### config.mk
export PLATFORM = ihp-sg13g2
export DESIGN_NAME = board_gpio_conditioner_flat
export DESIGN_NICKNAME = d
export VERILOG_FILES = /design/src/rtl/board_gpio_conditioner_pkg.sv /design/src/rtl/board_gpio_conditioner_if.sv /design/src/rtl/board_gpio_conditioner_debounce.sv /design/src/rtl/board_gpio_conditioner.sv /design/src/flat_wrapper.sv
export SDC_FILE = /design/constraint.sdc
export NUM_CORES = 1
export LEC_CHECK = 0
export ABC_AREA = 1
export BUFFER_PORTS_ARGS = -buffer_cell sg13g2_buf_4
export CAP_MARGIN = 0
export CORE_AREA = 25 25 145 148
export DETAILED_ROUTE_END_ITERATION = 6
export DIE_AREA = 0 0 170 173
export HOLD_SLACK_MARGIN = 0.05
export PLACE_DENSITY = 0.69
export SLEW_MARGIN = 10
export SYNTH_ARGS = -nofsm -noshare
export SYNTH_HDL_FRONTEND = slang
export SYNTH_HIERARCHICAL = 1
export SYNTH_SLANG_ARGS = --single-unit
### constraint.sdc
create_clock -name clk_i -period 1.8 [get_ports clk_i]
set_input_delay 0.18 -clock clk_i [delete_from_list [all_inputs] [get_ports clk_i]]
set_output_delay 0.18 -clock clk_i [all_outputs]
set_load 0.02 [all_outputs]
### src/rtl/board_gpio_conditioner_pkg.sv
// Shared types and bit-mapping helpers for the board GPIO conditioner.
// Maps button/LED channel indices onto the flat SoC GPIO and duty buses.
package board_io_pkg;

  localparam int BtnLevelOffset = 0;
  localparam int PwmMaxBits     = 16;

  // Wide enough for any supported PwmBits; the live counter is masked down.
  typedef logic [PwmMaxBits-1:0] pwm_cnt_t;

  function automatic int btn_level_bit(input int k);
    return BtnLevelOffset + k;
  endfunction

  // Sticky press flags sit directly above the NumBtn level bits.
  function automatic int btn_event_bit(input int k, input int num_btn);
    return num_btn + k;
  endfunction

  function automatic int duty_slice(input int k, input int pwm_bits);
    return k * pwm_bits;
  endfunction

endpackage

### src/rtl/board_gpio_conditioner_if.sv
// SoC-facing GPIO bus of the conditioner: gpio_i/gpio_o words, LED duties, flag clears.
// No valid/ready handshake: levels are sampled every cycle, evt_clr_i bits are one-cycle pulses.
interface board_gpio_conditioner_if #(
  parameter int NumBtn    = 3,
  parameter int NumLed    = 5,
  parameter int GpioWidth = 32,
  parameter int PwmBits   = 4
);
  logic [GpioWidth-1:0]      soc_gpio_i_o;
  logic [GpioWidth-1:0]      soc_gpio_o_i;
  logic [NumLed*PwmBits-1:0] led_duty_i;
  logic [NumBtn-1:0]         evt_clr_i;

  modport master (
    input  soc_gpio_i_o,
    output soc_gpio_o_i,
    output led_duty_i,
    output evt_clr_i
  );

  modport slave (
    output soc_gpio_i_o,
    input  soc_gpio_o_i,
    input  led_duty_i,
    input  evt_clr_i
  );
endinterface

### src/rtl/board_gpio_conditioner_debounce.sv
// Single-channel button path: N-stage synchroniser, persistence counter, stable level.
// rise_o is high on the cycle the stable level is about to go 0->1.
module gpio_debounce #(
  parameter int SyncStages     = 2,
  parameter int DebounceCycles = 60000
) (
  input  logic clk_i,
  input  logic rst_i,
  input  logic pin_i,
  output logic level_o,
  output logic rise_o
);
  localparam int CntW = $clog2(DebounceCycles);
  localparam logic [CntW-1:0] CntMax = CntW'(DebounceCycles - 1);

  logic [SyncStages-1:0] sync_q;
  logic [CntW-1:0]       cnt_q;
  logic                  stable_q;
  logic                  synced;
  logic                  expired;

  assign synced  = sync_q[SyncStages-1];
  assign expired = (synced != stable_q) && (cnt_q == CntMax);

  always_ff @(posedge clk_i) begin
    if (rst_i) begin
      sync_q   <= '0;
      cnt_q    <= '0;
      stable_q <= 1'b0;
    end else begin
      sync_q <= {sync_q[SyncStages-2:0], pin_i};
      // Any return to the stable level drops the partial count.
      if (synced == stable_q) begin
        cnt_q <= '0;
      end else if (expired) begin
        stable_q <= synced;
        cnt_q    <= '0;
      end else begin
        cnt_q <= cnt_q + CntW'(1);
      end
    end
  end

  assign level_o = stable_q;
  assign rise_o  = expired & synced;

endmodule

### src/rtl/board_gpio_conditioner.sv
// Board pin conditioner: debounced buttons with sticky press flags towards the SoC,
// and per-LED gated PWM dimmers driven from SoC gpio_o enables.
module board_gpio_conditioner
  import board_io_pkg::*;
#(
  parameter int               NumBtn         = 3,
  parameter int               NumLed         = 5,
  parameter int               GpioWidth      = 32,
  parameter int               SyncStages     = 2,
  parameter int               DebounceCycles = 60000,
  parameter logic [NumBtn-1:0] BtnInvert     = '0,
  parameter int               PwmBits        = 4
) (
  input  logic                        clk_i,
  input  logic                        rst_i,
  input  logic [NumBtn-1:0]           btn_pin_i,
  output logic [NumLed-1:0]           led_pin_o,
  board_gpio_conditioner_if.slave     bus
);
  localparam pwm_cnt_t PwmMask = pwm_cnt_t'((1 << PwmBits) - 1);

  if (2 * NumBtn > GpioWidth) begin : g_chk_btn
    $fatal(1, "board_gpio_conditioner: 2*NumBtn exceeds GpioWidth");
  end
  if (NumLed > GpioWidth) begin : g_chk_led
    $fatal(1, "board_gpio_conditioner: NumLed exceeds GpioWidth");
  end
  if (SyncStages < 2) begin : g_chk_sync
    $fatal(1, "board_gpio_conditioner: SyncStages must be at least 2");
  end
  if (DebounceCycles < 2) begin : g_chk_deb
    $fatal(1, "board_gpio_conditioner: DebounceCycles must be at least 2");
  end
  if (PwmBits < 1 || PwmBits > PwmMaxBits) begin : g_chk_pwm
    $fatal(1, "board_gpio_conditioner: PwmBits out of range");
  end

  logic [NumBtn-1:0] level;
  logic [NumBtn-1:0] rise;
  logic [NumBtn-1:0] flag_q;
  pwm_cnt_t          cnt_q;
  logic [NumLed-1:0] led_d;
  logic [NumLed-1:0] led_q;

  for (genvar k = 0; k < NumBtn; k++) begin : g_btn
    gpio_debounce #(
      .SyncStages     (SyncStages),
      .DebounceCycles (DebounceCycles)
    ) u_debounce (
      .clk_i   (clk_i),
      .rst_i   (rst_i),
      .pin_i   (btn_pin_i[k] ^ BtnInvert[k]),
      .level_o (level[k]),
      .rise_o  (rise[k])
    );
  end

  for (genvar k = 0; k < NumLed; k++) begin : g_led
    pwm_cnt_t duty;
    assign duty     = pwm_cnt_t'(bus.led_duty_i[duty_slice(k, PwmBits) +: PwmBits]);
    assign led_d[k] = bus.soc_gpio_o_i[k] & ((duty == PwmMask) || (cnt_q < duty));
  end

  if (NumLed < GpioWidth) begin : g_unused
    logic unused_gpio_o;
    assign unused_gpio_o = ^bus.soc_gpio_o_i[GpioWidth-1:NumLed];
  end

  always_ff @(posedge clk_i) begin
    if (rst_i) begin
      flag_q <= '0;
      cnt_q  <= '0;
      led_q  <= '0;
    end else begin
      // Set wins over a same-cycle clear.
      flag_q <= rise | (flag_q & ~bus.evt_clr_i);
      cnt_q  <= (cnt_q + pwm_cnt_t'(1)) & PwmMask;
      led_q  <= led_d;
    end
  end

  always_comb begin
    bus.soc_gpio_i_o = '0;
    for (int k = 0; k < NumBtn; k++) begin
      bus.soc_gpio_i_o[btn_level_bit(k)]         = level[k];
      bus.soc_gpio_i_o[btn_event_bit(k, NumBtn)] = flag_q[k];
    end
  end

  assign led_pin_o = led_q;

endmodule

### src/flat_wrapper.sv
// flat-port wrapper written by rule: the top's interface ports become plain ports
module board_gpio_conditioner_flat import board_io_pkg::*;
#(
  parameter int               NumBtn         = 3,
  parameter int               NumLed         = 5,
  parameter int               GpioWidth      = 32,
  parameter int               SyncStages     = 2,
  parameter int               DebounceCycles = 60000,
  parameter logic [NumBtn-1:0] BtnInvert     = '0,
  parameter int               PwmBits        = 4
)
  (clk_i, rst_i, btn_pin_i, led_pin_o, bus_soc_gpio_i_o, bus_soc_gpio_o_i, bus_led_duty_i, bus_evt_clr_i);
  board_gpio_conditioner_if #(.NumBtn(NumBtn), .NumLed(NumLed), .GpioWidth(GpioWidth), .PwmBits(PwmBits)) bus_i ();
  input  logic clk_i;
  input  logic rst_i;
  input  logic [NumBtn-1:0] btn_pin_i;
  output logic [NumLed-1:0] led_pin_o;
  output wire logic [$bits(bus_i.soc_gpio_i_o)-1:0] bus_soc_gpio_i_o;
  input wire logic [$bits(bus_i.soc_gpio_o_i)-1:0] bus_soc_gpio_o_i;
  input wire logic [$bits(bus_i.led_duty_i)-1:0] bus_led_duty_i;
  input wire logic [$bits(bus_i.evt_clr_i)-1:0] bus_evt_clr_i;
  assign bus_soc_gpio_i_o = bus_i.soc_gpio_i_o;
  assign bus_i.soc_gpio_o_i = bus_soc_gpio_o_i;
  assign bus_i.led_duty_i = bus_led_duty_i;
  assign bus_i.evt_clr_i = bus_evt_clr_i;
  board_gpio_conditioner #(.NumBtn(NumBtn), .NumLed(NumLed), .GpioWidth(GpioWidth), .SyncStages(SyncStages), .DebounceCycles(DebounceCycles), .BtnInvert(BtnInvert), .PwmBits(PwmBits)) u_core (.clk_i(clk_i), .rst_i(rst_i), .btn_pin_i(btn_pin_i), .led_pin_o(led_pin_o), .bus(bus_i));
endmodule
### ihp-sg13g2_excerpts/config.mk
# From ihp-sg13g2/config.mk (excerpt)
# A value set with ?= is a default, which the design's own settings replace.
export DONT_USE_CELLS += \
sg13g2_lgcp_1 \
sg13g2_sighold \
sg13g2_slgcp_1 \
sg13g2_dfrbp_2
export IO_PLACER_V ?= Metal2
export IO_PLACER_H ?= Metal3
export MIN_ROUTING_LAYER    ?= Metal2
export MAX_ROUTING_LAYER    ?= Metal5
### ihp-sg13g2_excerpts/tech.lef
# From ihp-sg13g2/lef/sg13g2_tech.lef (excerpt)
LAYER Metal1
  TYPE ROUTING ;
  DIRECTION HORIZONTAL ;
  PITCH 0.42 ;
  WIDTH 0.16 ;
END Metal1
LAYER Metal2
  TYPE ROUTING ;
  DIRECTION VERTICAL ;
  PITCH 0.48 ;
  WIDTH 0.20 ;
END Metal2
LAYER Metal3
  TYPE ROUTING ;
  DIRECTION HORIZONTAL ;
  PITCH 0.42 ;
  WIDTH 0.20 ;
END Metal3
LAYER Metal4
  TYPE ROUTING ;
  DIRECTION VERTICAL ;
  PITCH 0.48 ;
  WIDTH 0.20 ;
END Metal4
LAYER Metal5
  TYPE ROUTING ;
  DIRECTION HORIZONTAL ;
  PITCH 0.42 ;
  WIDTH 0.20 ;
END Metal5
# From ihp-sg13g2/lef/sg13g2_stdcell.lef (excerpt)
SITE CoreSite
  CLASS CORE ;
  SIZE 0.48 BY 3.78 ;
END CoreSite
### ihp-sg13g2_excerpts/setRC.tcl
# From ihp-sg13g2/setRC.tcl (excerpt)
# kohm/um and pF/um, for estimates until the routed wires are extracted.
set_layer_rc -layer Metal2 -resistance 2.53519E-03 -capacitance 1.69121E-04
set_layer_rc -layer Metal3 -resistance 1.54329E-03 -capacitance 1.82832E-04
set_layer_rc -layer Metal4 -resistance 6.31424E-04 -capacitance 1.66454E-04
set_layer_rc -layer Metal5 -resistance 6.84051E-04 -capacitance 8.57431E-05
set_wire_rc -signal -resistance 2.07259E-03 -capacitance 1.73072E-04
set_wire_rc -clock -resistance 2.48603E-03 -capacitance 1.44812E-04
### ihp-sg13g2_excerpts/cells.lib
/* Parts of the Liberty data used for synthesis and timing (excerpt, values as in the source).
   Cells: for some kinds of gate, the type with the most total area after synthesis (run 1). Some
   cells of the worst setup path after layout (run 1) are included. Some of that path's arcs have
   their delay table, with only the index points near the path's slews and loads. Other cells,
   attributes and tables are omitted. */
/* ihp-sg13g2/lib/sg13g2_stdcell_typ_1p20V_25C.lib */
library (sg13g2_stdcell_typ_1p20V_25C) {
  delay_model : table_lookup;
  capacitive_load_unit (1,pf);
  leakage_power_unit : "1pW";
  time_unit : "1ns";
  voltage_unit : "1V";
  nom_temperature : 25;
  nom_voltage : 1.2;
  operating_conditions (sg13g2_stdcell_typ_1p20V_25C) {
    process : 1;
    temperature : 25;
    voltage : 1.2;
  }
  lu_table_template (TIMING_DELAY_7x7ds1) {
    variable_1 : input_net_transition;
    variable_2 : total_output_net_capacitance;
  }
  cell (sg13g2_buf_1) {
    area : 7.2576;
    cell_leakage_power : 110.317;
    pin (X) {
      direction : "output";
      function : "A";
      max_capacitance : 0.3;
    }
    pin (A) {
      direction : "input";
      capacitance : 0.00226339;
    }
  }
  cell (sg13g2_dfrbpq_1) {
    area : 48.9888;
    cell_leakage_power : 510.516;
    pin (Q) {
      direction : "output";
      function : "IQ";
      max_capacitance : 0.3;
      timing () {
        related_pin : "CLK";
        timing_sense : non_unate;
        timing_type : rising_edge;
        cell_rise (TIMING_DELAY_7x7ds1) {
          index_1 ("0.0186, 0.0966, 0.174");
          index_2 ("0.001, 0.0234, 0.039");
          values ( \
            "0.156312, 0.221556, 0.264872", \
            "0.193883, 0.259702, 0.303134", \
            "0.219552, 0.28525, 0.328671" \
          );
        }
      }
    }
    pin (CLK) {
      direction : "input";
      capacitance : 0.00276968;
    }
    pin (D) {
      direction : "input";
      capacitance : 0.00141962;
    }
    pin (RESET_B) {
      direction : "input";
      capacitance : 0.00508666;
    }
    ff (IQ,IQN) {
      clear : "RESET_B'";
      clocked_on : "CLK";
      next_state : "D";
    }
  }
  cell (sg13g2_inv_1) {
    area : 5.4432;
    cell_leakage_power : 63.0032;
    pin (Y) {
      direction : "output";
      function : "!(A)";
      max_capacitance : 0.3;
    }
    pin (A) {
      direction : "input";
      capacitance : 0.00286745;
    }
  }
  cell (sg13g2_nand2_1) {
    area : 7.2576;
    cell_leakage_power : 81.2456;
    pin (Y) {
      direction : "output";
      function : "!(A*B)";
      max_capacitance : 0.3;
    }
    pin (A) {
      direction : "input";
      capacitance : 0.00288593;
    }
    pin (B) {
      direction : "input";
      capacitance : 0.00297812;
    }
  }
  cell (sg13g2_nand2_2) {
    area : 10.8864;
    pin (Y) {
      direction : "output";
      function : "!(A*B)";
      max_capacitance : 0.6;
      timing () {
        related_pin : "A";
        timing_sense : negative_unate;
        timing_type : combinational;
        cell_fall (TIMING_DELAY_7x7ds1) {
          index_1 ("0.0186, 0.0966, 0.174, 0.3294, 0.6408");
          index_2 ("0.001, 0.0468, 0.078");
          values ( \
            "0.027759, 0.128487, 0.194985", \
            "0.0486642, 0.169885, 0.237191", \
            "0.0604594, 0.205843, 0.277278", \
            "0.0763355, 0.262417, 0.345925", \
            "0.099341, 0.346731, 0.452737" \
          );
        }
      }
    }
    pin (A) {
      direction : "input";
      capacitance : 0.00559162;
    }
    pin (B) {
      direction : "input";
      capacitance : 0.00571313;
    }
  }
  cell (sg13g2_nand2b_2) {
    area : 14.5152;
    pin (Y) {
      direction : "output";
      function : "!(!A_N*B)";
      max_capacitance : 0.6;
      timing () {
        related_pin : "B";
        timing_sense : negative_unate;
        timing_type : combinational;
        cell_rise (TIMING_DELAY_7x7ds1) {
          index_1 ("0.0186, 0.0966");
          index_2 ("0.001, 0.0468, 0.078");
          values ( \
            "0.0202435, 0.0865096, 0.129812", \
            "0.0386663, 0.129232, 0.174052" \
          );
        }
      }
    }
    pin (A_N) {
      direction : "input";
      capacitance : 0.00219968;
    }
    pin (B) {
      direction : "input";
      capacitance : 0.00561566;
    }
  }
  cell (sg13g2_nand4_1) {
    area : 10.8864;
    pin (Y) {
      direction : "output";
      function : "!(A*B*C*D)";
      max_capacitance : 0.3;
      timing () {
        related_pin : "A";
        timing_sense : negative_unate;
        timing_type : combinational;
        cell_fall (TIMING_DELAY_7x7ds1) {
          index_1 ("0.0966, 0.174, 0.3294");
          index_2 ("0.001, 0.0234");
          values ( \
            "0.0832838, 0.269501", \
            "0.101703, 0.302745", \
            "0.128065, 0.362824" \
          );
        }
      }
    }
    pin (A) {
      direction : "input";
      capacitance : 0.00287103;
    }
    pin (B) {
      direction : "input";
      capacitance : 0.00301034;
    }
    pin (C) {
      direction : "input";
      capacitance : 0.00302907;
    }
    pin (D) {
      direction : "input";
      capacitance : 0.00299934;
    }
  }
  cell (sg13g2_nor2_1) {
    area : 7.2576;
    cell_leakage_power : 82.9235;
    pin (Y) {
      direction : "output";
      function : "!(A+B)";
      max_capacitance : 0.3;
    }
    pin (A) {
      direction : "input";
      capacitance : 0.00304068;
    }
    pin (B) {
      direction : "input";
      capacitance : 0.00291906;
    }
  }
  cell (sg13g2_nor2b_2) {
    area : 12.7008;
    pin (Y) {
      direction : "output";
      function : "!(A+!B_N)";
      max_capacitance : 0.6;
      timing () {
        related_pin : "B_N";
        timing_sense : positive_unate;
        timing_type : combinational;
        cell_rise (TIMING_DELAY_7x7ds1) {
          index_1 ("0.0186, 0.0966");
          index_2 ("0.001, 0.0468");
          values ( \
            "0.0785573, 0.213982", \
            "0.116584, 0.252127" \
          );
        }
      }
    }
    pin (A) {
      direction : "input";
      capacitance : 0.00567165;
    }
    pin (B_N) {
      direction : "input";
      capacitance : 0.00268047;
    }
  }
  cell (sg13g2_nor3_2) {
    area : 16.3296;
    pin (Y) {
      direction : "output";
      function : "!(A+B+C)";
      max_capacitance : 0.6;
      timing () {
        related_pin : "C";
        timing_sense : negative_unate;
        timing_type : combinational;
        cell_rise (TIMING_DELAY_7x7ds1) {
          index_1 ("0.0186, 0.0966, 0.174, 0.3294");
          index_2 ("0.001, 0.0468");
          values ( \
            "0.0462979, 0.253526", \
            "0.0695274, 0.282839", \
            "0.0837911, 0.313448", \
            "0.103388, 0.372808" \
          );
        }
      }
    }
    pin (A) {
      direction : "input";
      capacitance : 0.00575969;
    }
    pin (B) {
      direction : "input";
      capacitance : 0.0057518;
    }
    pin (C) {
      direction : "input";
      capacitance : 0.00557185;
    }
  }
}
# Cells and area after synthesis (run 1), for the excerpt's cell types
# synth_cells_by_type
cell_type	n	total_area_um2
dfrbpq_1	69	3380.2
nor2_1	78	566.1
nand2_1	55	399.2
inv_1	72	391.9
buf_1	29	210.5
nor3_2	9	147.0
nand4_1	12	130.6
nand2_2	7	76.2
nand2b_2	3	43.5
nor2b_2	3	38.1
types not in the excerpt (14)	106	983.3
total	443	6366.6

# Cell delays on the worst setup path of the routed design (run 1)
# Loads are pin plus wire capacitance. Wire resistance can move a delay away from a plain table lookup.
# layout_path_start
path_kind	register -> register
launch_clk_at_ns	0.3365
# layout_arcs
cell_type	arc	edge_in_out	wire_delay_in_ns	input_slew_ns	fanout	load_cap_pF	arc_delay_ns	t_out_ns
dfrbpq_1	CLK -> Q	rise -> rise	0.0000	0.0324	3	0.0145	0.2023	0.5388
nand2_2	A -> Y	rise -> fall	0.0001	0.0672	3	0.0133	0.0713	0.6101
nor3_2	C -> Y	fall -> rise	0.0000	0.0571	4	0.0176	0.1340	0.7442
nand4_1	A -> Y	rise -> fall	0.0002	0.1436	3	0.0149	0.2152	0.9596
nor3_2	C -> Y	fall -> rise	0.0002	0.2018	4	0.0185	0.1777	1.1376
nand4_1	A -> Y	rise -> fall	0.0002	0.1660	3	0.0144	0.2189	1.3567
nor3_2	C -> Y	fall -> rise	0.0001	0.2000	4	0.0206	0.1883	1.5451
nand2_2	A -> Y	rise -> fall	0.0002	0.1780	2	0.0112	0.0933	1.6386
nand2b_2	B -> Y	fall -> rise	0.0002	0.0684	1	0.0039	0.0372	1.6760
nor2b_2	B_N -> Y	rise -> rise	0.0000	0.0279	1	0.0047	0.0940	1.7700
# layout_path_end
arrival_ns	1.7700
required_time_ns	2.0150
slack_ns	0.2450

==> run_results.csv, run 1 <==
group,metric,value,unit
run,maxCapViolCount,0,
timing,worstMarginPinSlew,0.202,ns
floorplan,coreArea,0.0145,mm^2
logic_synthesis,syn-instance-count,443,
power_and_ir_drop,switchingPower,0.529,mW
critical_path,critPathBufInv,0,
place,postPlaceCellArea,0.00748,mm^2
route,drt-initial-drc-count,130,
logic_synthesis,ys_ff_latch,69,
worst_hold_path,hold_depth,5,
timing,tns,0,ns
final_layout,finalNetCount,644,
clock_network,htree_levels,4,
critical_path,critPathMaxStageDelay,0.22,ns
timing,slew_headroom,92.0,%
clock_network,cts.repair.resized,0,
timing,drv_slew,0,
logic_synthesis,syn_avg_cell_area,14.4,um^2
place,gp_congestion,0.548,
final_layout,final_cell_mix,"inv_1 (83), nor2_1 (78), dfrbpq_1 (69), tiehi (69), nand2_1 (55)",
route,viasPerCell,4.77,
power_and_ir_drop,cellPowerDensity,418,mW/mm^2
final_layout,final_area,0.00810,mm^2
floorplan,row_count,32,
power_and_ir_drop,pwr-share-seq,62.1,%
run_status,status,"finished with violations",
timing,period_share,86.4,%
clock_network,cts_sinks,69,
final_layout,area_delta_synth_final,27.2,%
floorplan,dieWidth,170,um
clock_network,cts_made_buffers,17,
route,first_pass_iters,4,
critical_path,crit_top_cell,"nor3_2",
clock_network,cts_tree,"done",
timing,drv_fanout,1,
global_route,antenna_found_initial,0,
run_status,violations,"fanout limit",
power_and_ir_drop,switching_share,15.6,%
route,dr_total_vias,2831,
timing,finalSetupViolCount,0,
route,wl,11000,um
final_layout,fin_util,56.0,%
logic_synthesis,netlist_area,0.00637,mm^2
route,ant_nets,0,
logic_synthesis,yosysSeqAreaShare,53.1,%
global_route,grt_pass1_wl,17500,um
power_and_ir_drop,p_comb_share,4.9,%
global_route,track_usage,5.26,%
logic_synthesis,synthFlopType,"dfrbpq_1",
critical_path,crit_path_cell_trace,"nand2_2 -> nor3_2 -> nand4_1 -> nor3_2 -> nand4_1 -> nor3_2 -> nand2_2 -> nand2b_2 -> nor2b_2",
critical_path,crit_required,2.02,ns
route,drc,0,
power_and_ir_drop,power_frac_clock,32.9,%
place,io_buffer_count,43,
critical_path,end_kind,"flop",
timing,fmax,0.643,GHz
timing,rsz0062_at_grt,"false",
clock_network,clockRootBuffer,"buf_4",
global_route,grt_max_degree,17,
critical_path,critical_path.slowest_cell,"nand4_1",
global_route,overflow,0,
logic_synthesis,synth.distinct_cells,24,
timing,finalCriticalPeriod,1.55,ns
floorplan,start_util,44.0,%
logic_synthesis,ys_warn_count,7,
timing,hold_viol_final,0,
critical_path,startpoint_type,"flop",
critical_path,cp_num_cells,9,
place,hpwl,8760,um
floorplan,taps,0,
critical_path,critPathArrivalTime,1.77,ns
power_and_ir_drop,internal_power,2.86,mW
power_and_ir_drop,leakage,434,nW
timing,fin_skew,0.00695,ns
final_layout,layout_commonest_cell,"inv_1",
critical_path,worst_r2r_path_depth,9,
floorplan,fp.dieH,173,um
critical_path,worstPathMaxFanout,4,
clock_network,clkLatencyLatePin,0.34,ns
worst_hold_path,hp-class,"in2reg",
critical_path,cp_top_family,"simple AND/OR/NAND/NOR gates",
floorplan,num_io_pins,97,
floorplan,dieArea,0.0294,mm^2
final_layout,antenna_cells,0,
power_and_ir_drop,ir_worst_vdd,0.0101,V
route,routedWlPerCell,18.5,um
clock_network,cts_buffer_depth,2,
global_route,grt_pass1_vias,2945,
critical_path,crit_type,"reg2reg",
power_and_ir_drop,fin_total_pwr,3.38,mW
final_layout,drive_gt1_share,14.7,%
clock_network,path_clk_slew,0.03,ns
power groups by stage:
stage | logic [mW] | clock network [mW] | registers, mW
finish | 0.167 | 1.11 | 2.10
global route | 0.187 | 1.21 | 2.10
CTS | 0.159 | 1.14 | 2.10
detailed placement | 0.149 | 0 | 2.12
global placement | 0.148 | 0 | 2.12
floorplan | 0.0907 | 0 | 2.13
layer usage:
layer / up-vias / global-route usage [%] / wire length, um
Metal5: - / 0 / 0
Metal2: 1167 / 12.6 / 5830
Metal3: 40 / 8.78 / 4930
Metal4: 0 / 0 / 206
Metal1: 1624 / - / -
metrics by stage:
step / std cells / hold WS (ns) / setup slack, ns
2_1_floorplan: 533 / 0.233 / 0.504
3_3_place_gp: 554 / 0.248 / 0.333
3_5_place_dp: 554 / 0.253 / 0.263
4_1_cts: 589 / 0.0510 / 0.216
5_1_grt: 593 / 0.0530 / 0.0483
6_report: 593 / 0.0753 / 0.245
logic make-up after synthesis:
| group | after synthesis | synth area share [%] |
|---|---|---|
| flops | 69 | 53.1 |
| compound gates | 25 | 3.73 |
| buf+inv | 103 | 9.69 |
| simple gates | 238 | 32.2 |
| other cells | 5 | 0.570 |
| xor+xnor | 3 | 0.684 |
flip-flops by register name (all words and copies together), names as in the netlist:
name and flops:
u_core/flag_q 3, u_core/g_btn.u_debounce/cnt_q 48, u_core/g_btn.u_debounce/sync_q 6, u_core/cnt_q 4
u_core/g_btn.u_debounce/level_o 3, u_core/led_pin_o 5
worst paths after layout:
path | to | slack, ns | start
worst min register to register | u_core/g_btn[0].u_debounce/sync_q[1]$_SDFF_PP0_ | 0.26 | u_core/g_btn[0].u_debounce/sync_q[0]$_SDFF_PP0_
worst max-delay path | u_core/g_btn[1].u_debounce/cnt_q[15]$_SDFF_PP0_ | 0.25 | u_core/g_btn[1].u_debounce/cnt_q[0]$_SDFF_PP0_
worst min-delay path | u_core/led_pin_o[3]$_SDFF_PP0_ | 0.08 | bus_soc_gpio_o_i[3]
worst max register to register | u_core/g_btn[1].u_debounce/cnt_q[15]$_SDFF_PP0_ | 0.25 | u_core/g_btn[1].u_debounce/cnt_q[0]$_SDFF_PP0_
worst min-delay path, cell delays in order:
cell     delay, ns
buf_4         0.06
nand2_1       0.04
a21oi_1       0.03
nand2_1       0.04
nor2_1        0.03
cells in the mapped netlist, types with 4 or more instances:
library cell   n  share of area (%)
nor3_2         9                2.3
nand3_1        6               0.85
nand4_1       12                2.1
dfrbpq_1      69                 53
nor2_1        78                8.9
a21oi_1       16                2.3
nor3_1        46                6.6
buf_1         29                3.3
inv_1         72                6.2
o21ai_1        5               0.71
nand2_1       55                6.3
nand2_2        7                1.2
tiehi          4               0.46
nor2b_1       12                1.7
repair_timing:
item | 4_1_cts | 5_1_grt
endpoints found under the hold margin | 8 | 2
setup buffers | 0 | 2
hold buffers | 7 | 2
endpoints found under the setup margin | 0 | 1
cell type report:
cell class	count	area [um^2]
Fill cell	804	6360
Multi-Input combinational cell	266	2330
Tie cell	95	689
Timing Repair Buffer	61	838
Clock inverter	11	59.9
Sequential cell	69	3380
Inverter	74	406
Clock buffer	17	392
(Power assumes the default switching activity.)
==> run 2: changes to the inputs <==
--- a/config.mk
+++ b/config.mk
@@ -8,11 +8,13 @@
 export ABC_AREA = 1
 export BUFFER_PORTS_ARGS = -buffer_cell sg13g2_buf_4
 export CAP_MARGIN = 0
-export CORE_AREA = 25 25 145 148
+export CORE_AREA = 18 18 138 141
 export DETAILED_ROUTE_END_ITERATION = 6
-export DIE_AREA = 0 0 170 173
+export DIE_AREA = 0 0 156 159
+export GPL_ROUTABILITY_DRIVEN = 0
 export HOLD_SLACK_MARGIN = 0.05
 export PLACE_DENSITY = 0.69
+export REMOVE_ABC_BUFFERS = 1
 export SLEW_MARGIN = 10
 export SYNTH_ARGS = -nofsm -noshare
 export SYNTH_HDL_FRONTEND = slang
==> run 2 against run 1 <==
Effect of this change: the flow still finishes with violations (fanout limit); die area decreased by 16%; sequential share of layout area increased by 0.20 points; clock skew decreased by 0.0028 ns; flip-flop and latch count unchanged; register-to-register slack about the same; worst hold slack improved by 0.0055 ns; cell count decreased by 0.67%; global-route usage increased by 0.73 points; clock power about the same; critical endpoint is now u_core/g_btn[0].u_debounce/cnt_q[15]$_SDFF_PP0_.
==> run_results.csv, run 2 (same netlist as run 1, synthesis figures left out) <==
group,metric,value,unit
clock_network,clkLatencyLatePin,0.32,ns
route,routedWlPerCell,17.2,um
route,wl,10100,um
power_and_ir_drop,ir_worst_vdd,0.00455,V
run,maxCapViolCount,0,
floorplan,num_io_pins,97,
critical_path,cp_top_family,"simple AND/OR/NAND/NOR gates",
clock_network,path_clk_slew,0.03,ns
floorplan,taps,0,
final_layout,layout_commonest_cell,"inv_1",
timing,timing.hold.ws,0.0808,ns
route,first_pass_iters,4,
global_route,overflow,0,
final_layout,fin_util,55.8,%
worst_hold_path,hold_depth,5,
floorplan,dieWidth,156,um
timing,slew_headroom,91.3,%
route,drc,0,
critical_path,crit_path_cell_trace,"nand2_2 -> nor3_2 -> nand4_1 -> nor3_2 -> nand4_1 -> nor3_2 -> nand2_2 -> nand2b_2 -> nor2b_2",
route,ant_nets,0,
timing,fin_skew,0.00420,ns
final_layout,finalNetCount,640,
critical_path,worst_r2r_path_depth,9,
timing,tns,0,ns
clock_network,htree_levels,4,
clock_network,clockRootBuffer,"buf_4",
final_layout,nFillCells,811,
timing,finalSetupViolCount,0,
worst_hold_path,hp-class,"in2reg",
global_route,grt_pass1_wl,17300,um
place,io_buffer_count,43,
floorplan,start_util,44.0,%
run_status,violations,"fanout limit",
timing,finalCriticalPeriod,1.54,ns
route,drt-initial-drc-count,127,
place,hpwl,8050,um
critical_path,timing.rr.end,"u_core/g_btn[0].u_debounce/cnt_q[15]$_SDFF_PP0_",
clock_network,cts_sinks,69,
clock_network,cts_buffer_depth,2,
floorplan,coreArea,0.0145,mm^2
final_layout,antenna_cells,0,
timing,hold_viol_final,0,
critical_path,worstPathMaxFanout,4,
critical_path,critical_path.slowest_cell,"nand4_1",
final_layout,multiInputGateArea,0.00233,mm^2
critical_path,critPathArrivalTime,1.75,ns
floorplan,row_count,32,
critical_path,crit_type,"reg2reg",
power_and_ir_drop,leakage,437,nW
final_layout,drive_gt1_share,14.8,%
route,dr_total_vias,2794,
final_layout,largest_reg_flops,48,
timing,period_share,85.8,%
run_status,status,"finished with violations",
critical_path,startpoint_type,"flop",
worst_hold_path,worst_hold_startpoint,"bus_soc_gpio_o_i[0]",
final_layout,regMostFlops,"u_core/g_btn.u_debounce/cnt_q",
critical_path,worstReg2RegStart,"u_core/g_btn[0].u_debounce/cnt_q[0]$_SDFF_PP0_",
timing,rsz0062_at_grt,"false",
clock_network,cts_tree,"done",
floorplan,dieArea,0.0248,mm^2
critical_path,crit_required,2.00,ns
final_layout,area_delta_synth_final,26.6,%
route,viasPerCell,4.74,
critical_path,critPathBufInv,0,
global_route,grt_pass1_vias,2947,
timing,fmax,0.648,GHz
floorplan,fp.dieH,159,um
critical_path,critPathMaxStageDelay,0.23,ns
critical_path,end_kind,"flop",
timing,drv_slew,0,
power_and_ir_drop,cellPowerDensity,420,mW/mm^2
timing,worstMarginPinSlew,0.219,ns
critical_path,crit_top_cell,"nor3_2",
critical_path,regToRegSetupSlack,0.26,ns
critical_path,cp_num_cells,9,
global_route,antenna_found_initial,0,
final_layout,final_cell_mix,"inv_1 (83), nor2_1 (78), dfrbpq_1 (69), tiehi (69), nand2_1 (55)",
timing,drv_fanout,1,
global_route,track_usage,5.99,%
global_route,grt_max_degree,17,
clock_network,cts_made_buffers,17,
worst_hold_path,min_to,"u_core/led_pin_o[0]$_SDFF_PP0_",
final_layout,seq_area,0.00338,mm^2
power_and_ir_drop,fin_total_pwr,3.38,mW
==> run 2: final cells by class <==
type,count,area share (%)
flip-flops and latches,69,41.9
clock inverters,11,0.743
inverters,74,5.04
tie cells,95,8.55
repair buffers,57,9.93
multi-input cells,266,28.9
clock buffers,17,4.86
==> run 2: how the worst max path moves through the flow <==
stage,startpoint,endpoint
2_1_floorplan,u_core/g_btn[0].u_debounce/cnt_q[0]$_SDFF_PP0_,u_core/g_btn[0].u_debounce/cnt_q[15]$_SDFF_PP0_
3_3_place_gp,u_core/g_btn[1].u_debounce/cnt_q[0]$_SDFF_PP0_,u_core/g_btn[1].u_debounce/cnt_q[15]$_SDFF_PP0_
3_5_place_dp,u_core/g_btn[0].u_debounce/cnt_q[0]$_SDFF_PP0_,u_core/g_btn[0].u_debounce/cnt_q[15]$_SDFF_PP0_
4_1_cts,u_core/g_btn[0].u_debounce/cnt_q[0]$_SDFF_PP0_,u_core/g_btn[0].u_debounce/cnt_q[15]$_SDFF_PP0_
5_1_grt,u_core/g_btn[0].u_debounce/cnt_q[0]$_SDFF_PP0_,u_core/g_btn[0].u_debounce/cnt_q[15]$_SDFF_PP0_
6_report,u_core/g_btn[0].u_debounce/cnt_q[0]$_SDFF_PP0_,u_core/g_btn[0].u_debounce/cnt_q[15]$_SDFF_PP0_
==> run 2: stage by stage <==
stage / cell area, um^2 / setup slack, ns / instances
final: 8060 / 0.256 / 589
after CTS: 8030 / 0.232 / 587
after global placement: 7480 / 0.323 / 553
after floorplan: 6810 / 0.504 / 504
after detailed placement: 7480 / 0.261 / 553
after global routing: 8060 / 0.0721 / 589
==> run 2: metal layers <==
layer | GRT usage (%) | wire (um)
Metal2 | 15.0 | 5750
Metal4 | 0 | 58
Metal3 | 9.49 | 4340
Metal5 | 0 | 0
==> run 2: worst register-to-register path, stage delays in order (launching register included) <==
cell	delay, ns
dfrbpq_1	0.20
nand2_2	0.07
nor3_2	0.14
nand4_1	0.21
nor3_2	0.17
nand4_1	0.23
nor3_2	0.18
nand2_2	0.10
nand2b_2	0.04
nor2b_2	0.09
==> run 2: power by group <==
part           total, mW  internal [mW]  switching (mW)
sequential          2.10           2.09         0.00836
clock               1.11          0.686           0.428
combinational      0.165         0.0713          0.0937
total               3.38           2.85           0.530
==> run 2: what timing repair did <==
item,in CTS,in global routing
setup buffers,0,0
hold buffers,6,2
endpoints found under the hold margin,5,2
endpoints found under the setup margin,0,0
resized for setup,0,0
==> run 3: changes to the inputs <==
--- a/config.mk
+++ b/config.mk
@@ -8,12 +8,12 @@
 export ABC_AREA = 1
 export BUFFER_PORTS_ARGS = -buffer_cell sg13g2_buf_4
 export CAP_MARGIN = 0
-export CORE_AREA = 18 18 138 141
+export CORE_AREA = 18 18 128 131
 export DETAILED_ROUTE_END_ITERATION = 6
-export DIE_AREA = 0 0 156 159
+export DIE_AREA = 0 0 146 149
 export GPL_ROUTABILITY_DRIVEN = 0
 export HOLD_SLACK_MARGIN = 0.05
-export PLACE_DENSITY = 0.69
+export PLACE_DENSITY = 0.81
 export REMOVE_ABC_BUFFERS = 1
 export SLEW_MARGIN = 10
 export SYNTH_ARGS = -nofsm -noshare
==> constraint.sdc (replaced) <==
create_clock -name clk_i -period 1.8 [get_ports clk_i]
set_input_delay 0 -clock clk_i [delete_from_list [all_inputs] [get_ports clk_i]]
set_output_delay 0 -clock clk_i [all_outputs]
set_load 0.02 [all_outputs]
==> run 3 against run 2 <==
Effect of this change: highest routed layer is now Metal5; cell area rose by 7.7%; the run still ends with fanout limit unresolved; non-clock buffer count rose by 38; power rose by 2.0%; maximum frequency fell by 6.0%; die area fell by 12%; critical path depth fell by 1; cell count rose by 6.5%; clock power barely moved; wire length rose by 17%; combinational power rose by 41%; worst setup slack got worse by 0.098 ns.
==> run_results.csv, run 3 (same netlist as run 1, synthesis figures left out) <==
group,metric,value,unit
global_route,top_usage_layer,"Metal2",
power_and_ir_drop,fin_total_pwr,3.45,mW
floorplan,dieArea,0.0218,mm^2
final_layout,drive_gt1_share,13.7,%
global_route,antenna_found_initial,0,
clock_network,clkLatencyLatePin,0.33,ns
timing,hold_viol_final,0,
route,drt-initial-drc-count,272,
clock_network,cts_sinks,69,
route,dr_total_vias,3107,
run_status,violations,"fanout limit",
floorplan,num_io_pins,97,
run_status,status,"finished with violations",
power_and_ir_drop,p_comb_share,6.7,%
timing,rsz0062_at_grt,"false",
floorplan,fp.dieH,149,um
route,first_pass_iters,4,
clock_network,path_clk_slew,0.03,ns
final_layout,regMostFlops,"u_core/g_btn.u_debounce/cnt_q",
global_route,grtUsagemetal3,10.7,%
power_and_ir_drop,cellPowerDensity,398,mW/mm^2
final_layout,nFillCells,530,
power_and_ir_drop,internal_power,2.91,mW
critical_path,regToRegSetupSlack,0.16,ns
timing,drv_slew,0,
critical_path,timing.rr.end,"u_core/led_pin_o[2]$_SDFF_PP0_",
timing,finalSetupViolCount,0,
final_layout,finalNetCount,678,
critical_path,critPathArrivalTime,1.85,ns
worst_hold_path,hp-class,"in2reg",
clock_network,cts_tree,"done",
route,drc,0,
global_route,track_usage,7.89,%
place,io_buffer_count,43,
power_and_ir_drop,switchingPower,0.545,mW
worst_hold_path,min_to,"u_core/g_btn[2].u_debounce/sync_q[1]$_SDFF_PP0_",
route,viasPerCell,4.96,
clock_network,cts_buffer_depth,2,
critical_path,end_kind,"flop",
floorplan,coreArea,0.0120,mm^2
power_and_ir_drop,ir_worst_vdd,0.00241,V
final_layout,antenna_cells,0,
worst_hold_path,worst_hold_startpoint,"rst_i",
timing,fmax,0.609,GHz
floorplan,taps,0,
power_and_ir_drop,power_frac_clock,32.3,%
critical_path,crit_required,2.01,ns
global_route,grt_max_degree,17,
timing,slew_headroom,91.3,%
clock_network,cts_made_buffers,17,
power_and_ir_drop,switching_share,15.8,%
timing,fin_skew,0.00431,ns
floorplan,start_util,53.1,%
final_layout,area_delta_synth_final,36.3,%
critical_path,worstReg2RegStart,"u_core/cnt_q[3]$_SDFF_PP0_",
global_route,overflow,0,
run,maxCapViolCount,0,
critical_path,crit_type,"reg2reg",
critical_path,startpoint_type,"flop",
timing,worstMarginPinSlew,0.219,ns
floorplan,row_count,29,
power_and_ir_drop,leakage,267,nW
global_route,grt_pass1_wl,19400,um
timing,tns,0,ns
final_layout,largest_reg_flops,48,
critical_path,worst_r2r_path_depth,8,
power_and_ir_drop,pwr-share-seq,60.9,%
global_route,grt_pass1_vias,3186,
clock_network,htree_levels,4,
route,ant_nets,0,
timing,finalCriticalPeriod,1.64,ns
floorplan,dieWidth,146,um
final_layout,layout_commonest_cell,"inv_1",
clock_network,clockRootBuffer,"buf_4",
global_route,metal2_usage,22.6,%
timing,drv_fanout,1,
global_route,metal4_usage,0.0438,%
clock_network,cts_setup_buffers,0,
final_layout,fin_util,72.4,%
final_layout,final_cell_mix,"inv_1 (83), nor2_1 (78), dfrbpq_1 (69), tiehi (69), nand2_1 (55)",
route,routedWlPerCell,18.9,um
timing,period_share,91.2,%
place,hpwl,8200,um
route,wl,11800,um
critical_path,worstPathMaxFanout,8,
worst_hold_path,hold_depth,3,
[run 3: cell types whose count changed in the layout (fill, tap and decap cells not counted), sizes merged]
cell,delta
dlygate4sd3,+38
[run 3: metrics by stage]
| step | worst slack, ns | cells | cell area (um^2) | hold WS, ns |
|---|---|---|---|---|
| 6_report | 0.158 | 627 | 8680 | 0.207 |
| 5_1_grt | 0.0418 | 627 | 8680 | 0.193 |
| 4_1_cts | 0.205 | 627 | 8680 | 0.193 |
| 3_5_place_dp | 0.293 | 553 | 7480 | 0.155 |
| 3_3_place_gp | 0.355 | 553 | 7480 | 0.154 |
| 2_1_floorplan | 0.504 | 504 | 6810 | 0.0527 |
[run 3: per-layer routing]
layer | share of wire (%) | routed length [um]
Metal2 | 58 | 6920
Metal3 | 38 | 4500
Metal4 | 3.5 | 419
Metal5 | 0.0084 | 1
[run 3: worst max path at each step]
stage | startpoint | end | slack, ns
final | u_core/cnt_q[3]$_SDFF_PP0_ | u_core/led_pin_o[2]$_SDFF_PP0_ | 0.16
after global routing | u_core/cnt_q[3]$_SDFF_PP0_ | u_core/led_pin_o[2]$_SDFF_PP0_ | 0.04
after CTS | u_core/cnt_q[3]$_SDFF_PP0_ | u_core/led_pin_o[2]$_SDFF_PP0_ | 0.20
after detailed placement | u_core/g_btn[1].u_debounce/cnt_q[0]$_SDFF_PP0_ | u_core/g_btn[1].u_debounce/cnt_q[15]$_SDFF_PP0_ | 0.29
after global placement | u_core/g_btn[0].u_debounce/cnt_q[0]$_SDFF_PP0_ | u_core/g_btn[0].u_debounce/cnt_q[15]$_SDFF_PP0_ | 0.36
after floorplan | u_core/g_btn[0].u_debounce/cnt_q[0]$_SDFF_PP0_ | u_core/g_btn[0].u_debounce/cnt_q[15]$_SDFF_PP0_ | 0.50
[run 3: power by group through the flow]
stage          logic (mW)  registers, mW  clock network, mW
6_report            0.233           2.10               1.12
5_1_grt             0.252           2.10               1.22
4_1_cts             0.220           2.10               1.13
3_5_place_dp        0.149           2.12                  0
3_3_place_gp        0.147           2.12                  0
2_1_floorplan      0.0788           2.13                  0
[run 3: worst max-delay path, stage by stage, from the launching register on]
cell and delay, ns:
dfrbpq_1 0.22, inv_2 0.05, buf_1 0.18, nand2_1 0.10, a21oi_1 0.07, dlygate4sd3_1 0.38
nand2_1 0.06, dlygate4sd3_1 0.39, nor2_1 0.07
[run 3: layout make-up]
| cell class | count | area, um^2 | share of cell area [%] |
|---|---|---|---|
| Clock inverter | 11 | 59.9 | 0.690 |
| Inverter | 74 | 406 | 4.68 |
| Sequential cell | 69 | 3380 | 38.9 |
| Tie cell | 95 | 689 | 7.94 |
| Multi-Input combinational cell | 266 | 2330 | 26.9 |
| Clock buffer | 17 | 392 | 4.52 |
| Timing Repair Buffer | 95 | 1420 | 16.3 |
[run 3: repair_timing]
item                                   CTS  global route
gates resized for setup                  0             0
endpoints found under the hold margin   22             0
hold buffers                            46             0
